**src/rtl/pll_dri_pkg.sv**
```systemverilog
// rtl/pll_dri_pkg.sv - shared types and constants for the PLL DRI controller
package pll_dri_pkg;

   typedef enum logic [2:0] {
      ST_IDLE,
      ST_ISSUE,
      ST_WAIT_ACK,
      ST_RELOCK,
      ST_RESP
   } state_t;

   localparam logic [1:0] ERR_OK   = 2'd0;
   localparam logic [1:0] ERR_ACK  = 2'd1;
   localparam logic [1:0] ERR_LOCK = 2'd2;

   localparam int CTRL_STB_BIT  = 10;
   localparam int CTRL_WR_BIT   = 9;
   localparam int CTRL_ADDR_MSB = 8;
   localparam int CTRL_ADDR_LSB = 0;

   // Builds the DRI control word for a strobed access
   function automatic logic [10:0] dri_ctrl_word(input logic wr, input logic [8:0] addr);
      logic [10:0] w;
      w = '0;
      w[CTRL_STB_BIT] = 1'b1;
      w[CTRL_WR_BIT]  = wr;
      w[CTRL_ADDR_MSB:CTRL_ADDR_LSB] = addr;
      return w;
   endfunction

endpackage

```
**src/rtl/lock_sync.sv**
```systemverilog
// rtl/lock_sync.sv - PLL lock synchroniser and consecutive-lock counter
module lock_sync #(
   parameter int LOCK_STABLE = 16
) (
   input  logic i_clk,
   input  logic i_reset,
   input  logic i_pll_lock,
   input  logic i_en,
   output logic o_locked_stable
);

   localparam int SW = $clog2(LOCK_STABLE) + 1;
   localparam logic [SW-1:0] C_STABLE = SW'(LOCK_STABLE);

   logic          r_sync1;
   logic          r_sync2;
   logic [SW-1:0] r_stable_cnt;

   // Two-flop synchroniser; the count only runs while enabled so each relock starts from zero
   always_ff @(posedge i_clk) begin
      if (i_reset) begin
         r_sync1      <= 1'b0;
         r_sync2      <= 1'b0;
         r_stable_cnt <= '0;
      end else begin
         r_sync1 <= i_pll_lock;
         r_sync2 <= r_sync1;
         if (!i_en || !r_sync2) begin
            r_stable_cnt <= '0;
         end else if (r_stable_cnt != C_STABLE) begin
            r_stable_cnt <= r_stable_cnt + 1'b1;
         end
      end
   end

   assign o_locked_stable = (r_stable_cnt == C_STABLE);

endmodule

```
**src/rtl/pll_dri_ctrl.sv**
```systemverilog
// rtl/pll_dri_ctrl.sv - single-command DRI access sequencer with optional PLL relock wait
module pll_dri_ctrl #(
   parameter int ACK_TIMEOUT  = 255,
   parameter int LOCK_TIMEOUT = 65535,
   parameter int LOCK_STABLE  = 16
) (
   input  logic        i_clk,
   input  logic        i_reset,
   input  logic        i_cmd_valid,
   output logic        o_cmd_ready,
   input  logic        i_cmd_write,
   input  logic        i_cmd_relock,
   input  logic [8:0]  i_cmd_addr,
   input  logic [31:0] i_cmd_wdata,
   output logic        o_rsp_valid,
   output logic [31:0] o_rsp_rdata,
   output logic [1:0]  o_rsp_error,
   output logic [10:0] o_dri_ctrl,
   output logic [32:0] o_dri_wdata,
   input  logic [32:0] i_dri_rdata,
   output logic        o_dri_arst_n,
   input  logic        i_pll_lock,
   output logic        o_busy
);

   import pll_dri_pkg::*;

   localparam int AW = $clog2(ACK_TIMEOUT) + 1;
   localparam int LW = $clog2(LOCK_TIMEOUT) + 1;
   localparam logic [AW-1:0] C_ACK_LAST  = AW'(ACK_TIMEOUT - 1);
   localparam logic [LW-1:0] C_LOCK_LAST = LW'(LOCK_TIMEOUT - 1);

   state_t        r_state;
   state_t        w_next;
   logic          r_we;
   logic          r_relock;
   logic [8:0]    r_addr;
   logic [31:0]   r_wdata;
   logic [31:0]   r_rdata;
   logic [1:0]    r_err;
   logic [AW-1:0] r_ack_cnt;
   logic [LW-1:0] r_lock_cnt;
   logic          r_reset_q;
   logic          w_done;
   logic          w_ack_last;
   logic          w_lock_last;
   logic          w_locked_stable;
   logic          w_relock_en;

   assign w_done      = i_dri_rdata[32];
   assign w_ack_last  = (r_ack_cnt == C_ACK_LAST);
   assign w_lock_last = (r_lock_cnt == C_LOCK_LAST);
   assign w_relock_en = (r_state == ST_RELOCK);

   lock_sync #(
      .LOCK_STABLE (LOCK_STABLE)
   ) u_lock_sync (
      .i_clk           (i_clk),
      .i_reset         (i_reset),
      .i_pll_lock      (i_pll_lock),
      .i_en            (w_relock_en),
      .o_locked_stable (w_locked_stable)
   );

   // State register
   always_ff @(posedge i_clk) begin
      if (i_reset) r_state <= ST_IDLE;
      else         r_state <= w_next;
   end

   // Next-state and state-decoded outputs
   always_comb begin
      w_next      = r_state;
      o_cmd_ready = 1'b0;
      o_busy      = 1'b1;
      o_rsp_valid = 1'b0;
      o_dri_ctrl  = '0;
      o_dri_wdata = '0;
      case (r_state)
         ST_IDLE: begin
            o_cmd_ready = 1'b1;
            o_busy      = 1'b0;
            if (i_cmd_valid) w_next = ST_ISSUE;
         end
         ST_ISSUE: begin
            o_dri_ctrl  = dri_ctrl_word(r_we, r_addr);
            o_dri_wdata = {1'b0, r_wdata};
            w_next      = ST_WAIT_ACK;
         end
         ST_WAIT_ACK: begin
            if (w_done)          w_next = (r_we && r_relock) ? ST_RELOCK : ST_RESP;
            else if (w_ack_last) w_next = ST_RESP;
         end
         ST_RELOCK: begin
            if (w_locked_stable || w_lock_last) w_next = ST_RESP;
         end
         ST_RESP: begin
            o_rsp_valid = 1'b1;
            w_next      = ST_IDLE;
         end
         default: w_next = ST_IDLE;
      endcase
   end

   // Command latch, response capture and wait counters
   always_ff @(posedge i_clk) begin
      if (i_reset) begin
         r_we       <= 1'b0;
         r_relock   <= 1'b0;
         r_addr     <= '0;
         r_wdata    <= '0;
         r_rdata    <= '0;
         r_err      <= ERR_OK;
         r_ack_cnt  <= '0;
         r_lock_cnt <= '0;
      end else begin
         if (r_state == ST_IDLE && i_cmd_valid) begin
            r_we     <= i_cmd_write;
            r_relock <= i_cmd_relock;
            r_addr   <= i_cmd_addr;
            r_wdata  <= i_cmd_wdata;
            r_rdata  <= '0;
            r_err    <= ERR_OK;
         end
         if (r_state == ST_WAIT_ACK) begin
            if (w_done) begin
               if (!r_we) r_rdata <= i_dri_rdata[31:0];
            end else if (w_ack_last) begin
               r_err <= ERR_ACK;
            end
         end
         // Stable lock wins over a simultaneous timeout
         if (r_state == ST_RELOCK && !w_locked_stable && w_lock_last) r_err <= ERR_LOCK;
         if (r_state != ST_WAIT_ACK)     r_ack_cnt <= '0;
         else if (r_ack_cnt != C_ACK_LAST) r_ack_cnt <= r_ack_cnt + 1'b1;
         if (r_state != ST_RELOCK)        r_lock_cnt <= '0;
         else if (r_lock_cnt != C_LOCK_LAST) r_lock_cnt <= r_lock_cnt + 1'b1;
      end
   end

   // Registered copy of reset drives the DRI reset
   always_ff @(posedge i_clk) begin
      r_reset_q <= i_reset;
   end

   assign o_dri_arst_n = ~r_reset_q;
   assign o_rsp_rdata  = r_rdata;
   assign o_rsp_error  = r_err;

endmodule

```
**config.mk**
```make
export PLATFORM = ihp-sg13g2
export DESIGN_NAME = pll_dri_ctrl
export DESIGN_NICKNAME = d
export VERILOG_FILES = /design/src/rtl/pll_dri_pkg.sv /design/src/rtl/lock_sync.sv /design/src/rtl/pll_dri_ctrl.sv
export SDC_FILE = /design/constraint.sdc
export NUM_CORES = 1
export LEC_CHECK = 0
export ABC_AREA = 1
export BUFFER_PORTS_ARGS = -buffer_cell sg13g2_buf_4
export CAP_MARGIN = 10
export CORE_MARGIN = 25
export CORE_UTILIZATION = 55
export CTS_BUF_LIST = sg13g2_buf_2 sg13g2_buf_4 sg13g2_buf_8
export DETAILED_ROUTE_END_ITERATION = 10
export GPL_TIMING_DRIVEN = 0
export PLACE_DENSITY = 0.82
export SETUP_SLACK_MARGIN = 0.4
export SKIP_LAST_GASP = 1
export SLEW_MARGIN = 5
export SYNTH_ARGS = -nofsm -noshare
export SYNTH_HDL_FRONTEND = slang
export SYNTH_HIERARCHICAL = 1
export SYNTH_SLANG_ARGS = --single-unit
```
**constraint.sdc**
```tcl
create_clock -name i_clk -period 2.1 [get_ports i_clk]
set_input_delay 0.42 -clock i_clk [delete_from_list [all_inputs] [get_ports i_clk]]
set_output_delay 0.42 -clock i_clk [all_outputs]
set_load 0.02 [all_outputs]
```
# Word level (Yosys, flattened, before mapping)
# Index checks and enable logic that the tools add are counted.
# totals
register_bits	114
input_bits	80
output_inout_bits	82
elab_cells	68
# classes
n_addsub	3
n_eq_ne	15
mux	20
bitwise	1
n_reduce_logical	15
# op_table
op	count
2-to-1 mux 32 bit	5
adder 17 x 1 -> 17 bit, second input constant	1
== test 17 x 16 -> 1 bit, second input constant	1
!= test 17 x 16 -> 1 bit, second input constant	1
2-to-1 mux 3 bit	5
case mux 3 bit (4 select lines)	1
2-to-1 mux 11 bit	1
2-to-1 mux 2 bit	5
adder 9 x 1 -> 9 bit, second input constant	1
== test 9 x 8 -> 1 bit, second input constant	1
!= test 9 x 8 -> 1 bit, second input constant	1
OR reduction 2 bit	4
== test 3 x 2 -> 1 bit, second input constant	2
!= test 3 x 2 -> 1 bit, second input constant	2
adder 5 x 1 -> 5 bit, second input constant	1
== test 5 bit, second input constant	1
!= test 5 bit, second input constant	1
logical AND 1 bit	4
!= test 2 bit, second input constant	2
== test 3 x 1 -> 1 bit, second input constant	1
== test 3 bit, second input constant	1
zero test 1 bit	3
zero test 3 bit	1
2-to-1 mux 1 bit	3
4 further kinds	5

# Logic depth before layout (Yosys ltp)
# Gate-level depths: netlist of run 1.
# depth
depth_word	7
mapped_depth	9
mapped_depth_nobuf	9

# Cells and area by module
# Netlist of run 1, hierarchy kept.
# modules_own_cells
mod	instances	cells_each	area_each_um2	seq_area_each_um2
pll_dri_ctrl	1	574	9077.4	5241.8
lock_sync	1	32	562.5	342.9

# Worst setup path after synthesis of run 1
# No wires, ideal clock.
# synth_timing
kind	reg-to-output
from	reg r_state[2]
to	out o_dri_ctrl[0]
t_arrival_ns	0.711
t_required_ns	1.680
path_slack_ns	0.969
stages_incl_launch_ff	6
n_path_buf	2
cell_sequence	dfrbpq_1 > nor2_1 > nand2_1 > buf_1 > buf_1 > nor2_1
# synth_between
elab_chain_cells	2
# synth_rtl
item	line_no	source
from (decl)	pll_dri_ctrl.sv:33	state_t r_state;
from (signal assigned)	pll_dri_ctrl.sv:68	else r_state <= w_next;
== test 3 x 1 -> 1 bit	pll_dri_ctrl.sv:79	case (r_state)
2-to-1 mux 11 bit	pll_dri_ctrl.sv:79	
to (decl)	pll_dri_ctrl.sv:18	output logic [10:0] o_dri_ctrl,
# Every way passes these cells.

# Worst setup path after layout of run 1
# layout_timing
from	reg r_state[1]
to	out o_dri_wdata[28]
# layout_between
elab_chain_cells	2
# layout_rtl
item	line_no	source
== test 3 x 1 -> 1 bit	pll_dri_ctrl.sv:79	
2-to-1 mux 32 bit	pll_dri_ctrl.sv:79	
to (decl)	pll_dri_ctrl.sv:19	output logic [32:0] o_dri_wdata,
# Every way passes these cells.

==> results of run 1 <==
how the worst max path moves through the flow:
stage / depth (start not counted) / to / start
2_1_floorplan: 5 / o_dri_ctrl[0] / r_state[2]
3_3_place_gp: 7 / r_addr[6] / i_reset
3_5_place_dp: 11 / r_addr[6] / i_cmd_valid
4_1_cts: 7 / o_dri_wdata[29] / r_state[2]
5_1_grt: 7 / o_dri_wdata[30] / r_state[1]
6_report: 7 / o_dri_wdata[28] / r_state[1]
worst max-delay path, delay by kind of cell (launching register included):
kind,cells,cell delay [ps]
buffers and inverters,4,410
and+or+nand+nor,3,210
DFF,1,190
cell usage in the layout (no fill, tap or decap), types with 30 or more instances in the layout:
cell and instances:
sg13g2_a21oi_1 80, sg13g2_buf_1 42, sg13g2_buf_4 182, sg13g2_buf_8 41, sg13g2_dfrbpq_1 112, sg13g2_inv_1 88, sg13g2_nand2_1 31, sg13g2_nor2_1 90
sg13g2_nor2_2 30, sg13g2_o21ai_1 77, sg13g2_tiehi 114
per-layer routing:
layer / up-vias / GRT usage / share of wire
Metal1: 2654 / - / -
Metal3: 101 / 0.1489 / 0.44
Metal2: 2308 / 0.2445 / 0.52
Metal5: - / 0 / 0
Metal4: 0 / 0.002546 / 0.036
stage by stage:
step	setup slack [ps]	power, mW
after global placement	623.8	4.528
after detailed placement	281.8	4.640
after CTS	396.7	6.522
final	447.5	6.632
after global routing	362.2	6.915
after floorplan	969.2	4.051
flip-flops by register name, summed over array words and instances (netlist names), 2 cells and up:
| name | flops |
|---|---|
| r_ack_cnt | 9 |
| o_rsp_rdata | 32 |
| o_rsp_error | 2 |
| r_wdata | 32 |
| r_addr | 9 |
| r_lock_cnt | 17 |
| r_state | 3 |
| u_lock_sync/r_stable_cnt | 5 |
synth_stat cells:
cell type	count	area share
sg13g2_nor2_2	5	0.0056
sg13g2_nand4_1	2	0.0023
sg13g2_nor3_2	1	0.0017
sg13g2_dfrbpq_1	114	0.58
sg13g2_buf_8	3	0.0073
sg13g2_nand2_2	6	0.0068
sg13g2_a21oi_1	80	0.075
sg13g2_inv_1	74	0.042
sg13g2_nand2b_2	1	0.0015
sg13g2_tiehi	2	0.0015
sg13g2_buf_4	6	0.0090
sg13g2_and2_1	2	0.0019
sg13g2_buf_1	19	0.014
sg13g2_nor2_1	115	0.087
sg13g2_a221oi_1	1	0.0015
sg13g2_nor3_1	24	0.023
sg13g2_nand2_1	32	0.024
sg13g2_xor2_1	2	0.0030
sg13g2_tielo	1	0.00075
sg13g2_buf_2	8	0.0075
sg13g2_nand2b_1	1	0.00094
sg13g2_inv_2	2	0.0015
sg13g2_nand3_1	10	0.0094
sg13g2_nor2b_2	4	0.0053
sg13g2_xnor2_1	5	0.0075
sg13g2_nor2b_1	9	0.0085
sg13g2_o21ai_1	77	0.072
power by group:
| part | switching, mW | internal (mW) |
|---|---|---|
| clock network | 0.680 | 1.15 |
| registers | 0.0713 | 3.32 |
| logic | 0.799 | 0.615 |
repair_timing:
action	4_1_cts	5_1_grt
setup endpoints to repair	36	49
gates resized for setup	17	49
pin swaps	0	2
setup buffers	0	1
cell type report:
type                    count  area share
flip-flops and latches    114      0.3908
repair buffers            194      0.1953
tie cells                 115     0.05837
plain buffers              36     0.02741
inverters                  76     0.02918
clock inverters            14    0.005329
clock buffers              49     0.05989
multi-input cells         377      0.2337
cell families after synthesis:
kind of cell / after synthesis
AOI/OAI and AO/OA: 158
buffers and inverters: 112
DFF: 114
xor gates and xnor gates: 7
other: 3
and+or+nand+nor: 212
==> metrics, run 1 <==
number of buffers inserted by port buffering=160; H-tree depth reported by CTS=5; share of cells above drive strength 1=0.2913; Metal4 WL post-DR=854 um; source of the worst hold timing path=i_reset; fillcell total=approximately 630; maximum clock frequency=605.1 MHz; Maximum Capacitance Violations=0; cts bufs inserted=just under 50; tap cells=0; cell area after placement=13,010 um2; depth of the worst hold-timing path=1; critical path arrival=between 1000 and 1500 ps; Die X=182.4 um; Reg2Reg Depth=11; kind of critical path=flop to output port; number of optimization iterations in the first detailed-route pass=4; largest net degree at the start of global routing=17; Starting Density=0.5703; final core utilization=0.8460; amount of wire on Metal3 after detailed routing=roughly 10,000 um; gr ovfl total=0; number of synthesized register bits=around 110; minimum clock period=between 1500 and 2000 ps; first-pass GRT wire length=36,240 um; total power divided by cell area=approximately 460 nW/um2; Avg WL per Cell=between 20 and 25 um; hold buffers post-CTS=0; Layout Nets=around 1,000; die outline area=~33,000 um2; count of yosys warnings during synthesis=4; clock latency at the later pin of the worst-skew pair=around 420 ps; xor and xnor fraction of the mapped netlist area=0.01054; FF+latch area=about 5600 um2; number of nets still failing antenna checks after routing=0; TritonCTS clock tree=done; Hold/Removal Path Class=primary input to flop; Max FO, Critical Path=8; flop-to-flop setup slack=590 ps; Row Count=34; height of the die=~180 um; Netlist cell types=27; worst voltage drop across the vdd grid=9.238 mV; worst hold slack after final layout=99.93 ps; initial antenna violation count=0; clock tree buffer depth=3; slowest stage cell, crit path=sg13g2_dfrbpq_2; Post-Place Cells=roughly 910; DR vias/cell=a little over 5; initial detailed-routing violation count=257; core area=16,900 um2; post-DP HPWL=18,500 um; gate count after technology mapping=just over 600; kind of start point of the critical path=flop; worst slew margin relative to its limit=0.9006; clock root buffer=sg13g2_buf_4; area growth from synthesis to layout=48.33%; summed instance area of the synthesized netlist=around 9600 um2; I/O pin cnt=162; total negative slack for setup checks=0 ps; post-synthesis simple-gate area fraction=0.1771; routed length on Metal2=about 13,000 um; setup repair after global routing missed its margin=true; Vias=5,063; measured slew at the worst slew-check pin=about 250 ps; Num Clock Sinks=about 110; share of the synthesized area in compound gates (AO/OA/AOI/OAI)=0.1493; routability cong.=0.6040; Max Transition Viols Final=0; final wirelength=~24,000 um; source of the worst register-to-register timing path=r_state[0]; Clock Skew=11.61 ps; clock-pin slew on the worst setup and hold paths=40 ps; Final Hold Vio Count=0; Ant. Diodes=0; run status=finished with violations; part of the Yosys area used for sequential elements=0.5793; final std cells w/o fill=975; total track usage=0.09627; final cycle utilization of the critical path=0.7869; number of max-fanout violations in the final report=1; via count of the first global-routing pass=5,202; Leak Pwr=about 280 nW; ordered cell list for the critical path=nor2_2 > nand2_2 > buf_8 > buf_2 > buf_8 > nor2_1 > buf_4; final setup fails=0; Reg-to-Reg End=r_addr[6]; average instance area after synthesis=between 15 and 20 um2; number of remaining DRC errors=0; data required time of the worst path=1680 ps; hold endpoint=r_reset_q; critical path's largest stage delay=around 190 ps; mux share of post-synthesis cell area=0; area taken by multi-input logic gates=between 3000 and 4000 um2; post-route cell area=roughly 14,000 um2; dominant combinational cell family by area after synthesis=simple AND/OR/NAND/NOR gates; most frequent cell on the critical path=sg13g2_buf_8; endpoint type of the worst setup path=output port; failing checks=max-fanout violations
Power figures use the tool's default switching activity.
==> inputs of run 2 (changes only) <==
Settings changed: CORE_UTILIZATION 55 to 54, PLACE_DENSITY 0.82 to 0.8.
Clock period 2.1 ns to 1.6 ns, I/O delays scaled along.
==> run 2 against run 1 <==
  * The run now fails in global routing
  * Area after synthesis unchanged
  * Synthesized cell count did not move
==> metrics, run 2 <==
run status=did not finish; last stage the flow got to=global routing; stop err=[ERROR DPL-0033] detailed placement checks failed during check placement.; largest area contributor in the synthesized netlist=sg13g2_dfrbpq_1; gate count after technology mapping=606; largest net degree at the start of global routing=17; I/O pin cnt=162; clock root buffer=sg13g2_buf_4; post-DP HPWL=about 18,000 um; top cells by area in the synthesized netlist=sg13g2_dfrbpq_1 (58%), sg13g2_nor2_1 (8.7%), sg13g2_a21oi_1 (7.5%); cts bufs inserted=49; number of synthesized register bits=roughly 110; part of the Yosys area used for sequential elements=0.5793; Die X=approximately 180 um; Netlist cell types=27; worst slack at placement=-139.5 ps; top cells by count, synth=sg13g2_nor2_1 (115), sg13g2_dfrbpq_1 (114), sg13g2_a21oi_1 (80), sg13g2_o21ai_1 (77), sg13g2_inv_1 (74); initial antenna violation count=0; height of the die=between 150 and 200 um; area share of the largest cell type after synthesis=0.5793; Worst End Pin Type=top-level output; summed instance area of the synthesized netlist=between 9000 and 10,000 um2; Num Clock Sinks=between 100 and 150; routability cong.=about 0.6; Row Count=34; Starting Density=0.5641; dominant synthesized flop cell=sg13g2_dfrbpq_1; count of yosys warnings during synthesis=4; endpoint pin with the least setup slack after global-route repair=o_dri_wdata[13]; most frequently used cell type in the post-synthesis netlist=sg13g2_nor2_1; H-tree depth reported by CTS=5; clock tree buffer depth=3; number of buffers inserted by port buffering=160; average instance area after synthesis=roughly 16 um2
run 2: cell counts after synthesis:
Identical to the previous run, type by type.
run 2: logic make-up after synthesis:
logic type | share of synthesized area
simple gates | 0.1771
compound gates | 0.1493
flops | 0.5793
buf+inv | 0.08150
xor+xnor | 0.01054
other cells | 0.002259
run 2: timing repair:
item / in CTS
endpoints found under the hold margin: 1
endpoints found under the setup margin: 120
hold buffers: 1
pin swaps: 7
gates resized for setup: 186
setup buffers: 19
cloned: 0
run 2: metrics by stage:
step	instance area, um2	hold WS [ps]	cells
3_5_place_dp	13010	258.0	911
3_3_place_gp	12780	249.7	878
4_1_cts	15270	32.42	994
2_1_floorplan	10450	243.2	718
==> inputs of run 3 (changes only) <==
Settings changed: CORE_UTILIZATION 54 to 40, CTS_BUF_LIST sg13g2_buf_2 sg13g2_buf_4 sg13g2_buf_8 to unset, PLACE_DENSITY 0.8 to unset, PLACE_DENSITY_LB_ADDON set to 0.15, SETUP_SLACK_MARGIN 0.4 to unset.
==> run 3 against run 2 <==
  * The flow now finishes, with violations (max-fanout violations)
==> metrics, run 3 (synthesis gave the netlist of run 1 again) <==
run status=finished with violations; failing checks=max-fanout violations; worst slew margin relative to its limit=0.8981; clock tree buffer depth=3; kind of start point of the critical path=flop; DR vias/cell=a little under 5; I/O pin cnt=~160; Starting Density=0.4125; hold buffers post-CTS=0; core area=about 23,000 um2; H-tree depth reported by CTS=5; post-DP HPWL=approximately 19,000 um; clock root buffer=sg13g2_buf_8; total negative slack for setup checks=0 ps; Switching Share=0.2143; final wirelength=23,090 um; Num Clock Sinks=114; amount of wire on Metal3 after detailed routing=11,000 um; portion of total power attributed to sequential cells=0.433; setup repair after global routing missed its margin=true; Maximum Capacitance Violations=0; depth of the worst hold-timing path=1; Reg2Reg Depth=11; Leak Pwr=around 650 nW; Final Hold Vio Count=0; Ant. Diodes=0; Row Count=40; height of the die=between 200 and 250 um; Avg WL per Cell=approximately 24 um; most common library cell in the layout ignoring fill and taps=sg13g2_buf_4; Vias=~4,800; final std cells w/o fill=between 900 and 1,000; Reg-to-Reg End=r_addr[5]; number of remaining DRC errors=0; share of cells above drive strength 1=0.2690; clock-pin slew on the worst setup and hold paths=about 20 ps; endpoint type of the worst setup path=output port; final cycle utilization of the critical path=0.9506; uppermost layer routed=Metal4; measured slew at the worst slew-check pin=~260 ps; routability cong.=about 0.59; Layout Nets=about 1,000; Comb power frac=0.165; kind of critical path=flop to output port; Post-Place Cells=between 900 and 1,000; cts bufs inserted=a little under 50; initial antenna violation count=0; Metal4 WL post-DR=approximately 130 um; gr ovfl total=0; data required time of the worst path=between 1000 and 1500 ps; final core utilization=0.6286; via count of the first global-routing pass=slightly above 5,000; Clock Skew=5.003 ps; final setup fails=0; hold endpoint=r_reset_q; Max FO, Critical Path=8; die outline area=between 40,000 and 50,000 um2; Max Transition Viols Final=0; initial detailed-routing violation count=175; area growth from synthesis to layout=52.40%; P_sw=between 2 and 2.5 mW; number of optimization iterations in the first detailed-route pass=4; Die X=between 200 and 250 um; number of max-fanout violations in the final report=1; tap cells=0; number of nets still failing antenna checks after routing=0; routed length on Metal2=11,960 um; worst voltage drop across the vdd grid=~18 mV; total track usage=0.07392; number of buffers inserted by port buffering=160; flop-to-flop setup slack=roughly 190 ps; power share of the clock group=0.402; commonest cells after routing, fill and taps aside=sg13g2_buf_4 (168), sg13g2_tiehi (114), sg13g2_dfrbpq_1 (113); TritonCTS clock tree=done; Hold/Removal Path Class=primary input to flop; total power divided by cell area=~700 nW/um2; maximum clock frequency=between 600 and 700 MHz; number of setup buffers added after CTS=0; critical path arrival=~1200 ps; source of the worst hold timing path=i_reset; source of the worst register-to-register timing path=r_state[0]; largest net degree at the start of global routing=17; minimum clock period=about 1500 ps; P_int=~8.1 mW; clock latency at the later pin of the worst-skew pair=between 300 and 400 ps; first-pass GRT wire length=approximately 35,000 um
-- run 3: through the flow --
stage,cell area (um2),power [mW],worst slack [ps],hold WS [ps]
after floorplan,10450,5.316,569.2,243.2
after global placement,12780,5.974,212.2,249.2
after detailed placement,13010,6.098,-183.0,248.2
after CTS,14620,10.28,1.237,48.53
after global routing,14690,10.68,-18.41,42.97
final,14690,10.28,79.10,59.84
-- run 3: repair_timing --
item | 4_1_cts | 5_1_grt
pin swaps | 0 | 1
resized for setup | 10 | 15
setup endpoints to repair | 48 | 48
-- run 3: how the worst max path moves through the flow --
stage	startpoint	end	slack, ps	cells past startpoint
3_3_place_gp	i_reset	r_addr[1]	210	7
2_1_floorplan	r_state[2]	o_dri_ctrl[0]	570	5
4_1_cts	r_state[2]	o_dri_wdata[5]	1	7
5_1_grt	r_state[1]	o_dri_wdata[8]	-20	7
6_report	r_state[1]	o_dri_wdata[13]	80	7
3_5_place_dp	i_cmd_valid	r_addr[3]	-180	11
-- run 3: area by class of cell --
cell class | instances | area, um2
Clock buffer | 49 | 1504
Clock inverter | 14 | 76.20
Tie cell | 115 | 834.6
Multi-Input combinational cell | 377 | 3270
Inverter | 76 | 417.3
Buffer | 36 | 386.5
Sequential cell | 114 | 5587
Fill cell | 1221 | 8678
Timing Repair Buffer | 193 | 2616
-- run 3: critical path, cell delays in order, from the launching register on --
cell             delay (ps)
sg13g2_dfrbpq_1         190
sg13g2_nor2_2            90
sg13g2_nand2_2           60
sg13g2_buf_8             90
sg13g2_buf_1            110
sg13g2_buf_8            100
sg13g2_nor2_1            70
sg13g2_buf_4            120
-- run 3: power groups by stage --
stage | registers [mW] | clock network, mW | logic, mW
after floorplan | 4.50 | 0 | 0.813
after global placement | 4.47 | 0 | 1.50
after detailed placement | 4.48 | 0 | 1.61
after CTS | 4.45 | 4.17 | 1.65
after global routing | 4.48 | 4.33 | 1.87
final | 4.45 | 4.13 | 1.70
-- run 3: per-layer routing --
| metal | up-vias | GRT usage |
|---|---|---|
| Metal2 | 2088 | 0.1754 |
| Metal5 | - | 0 |
| Metal3 | 37 | 0.1253 |
| Metal4 | 0 | 0 |
| Metal1 | 2645 | - |
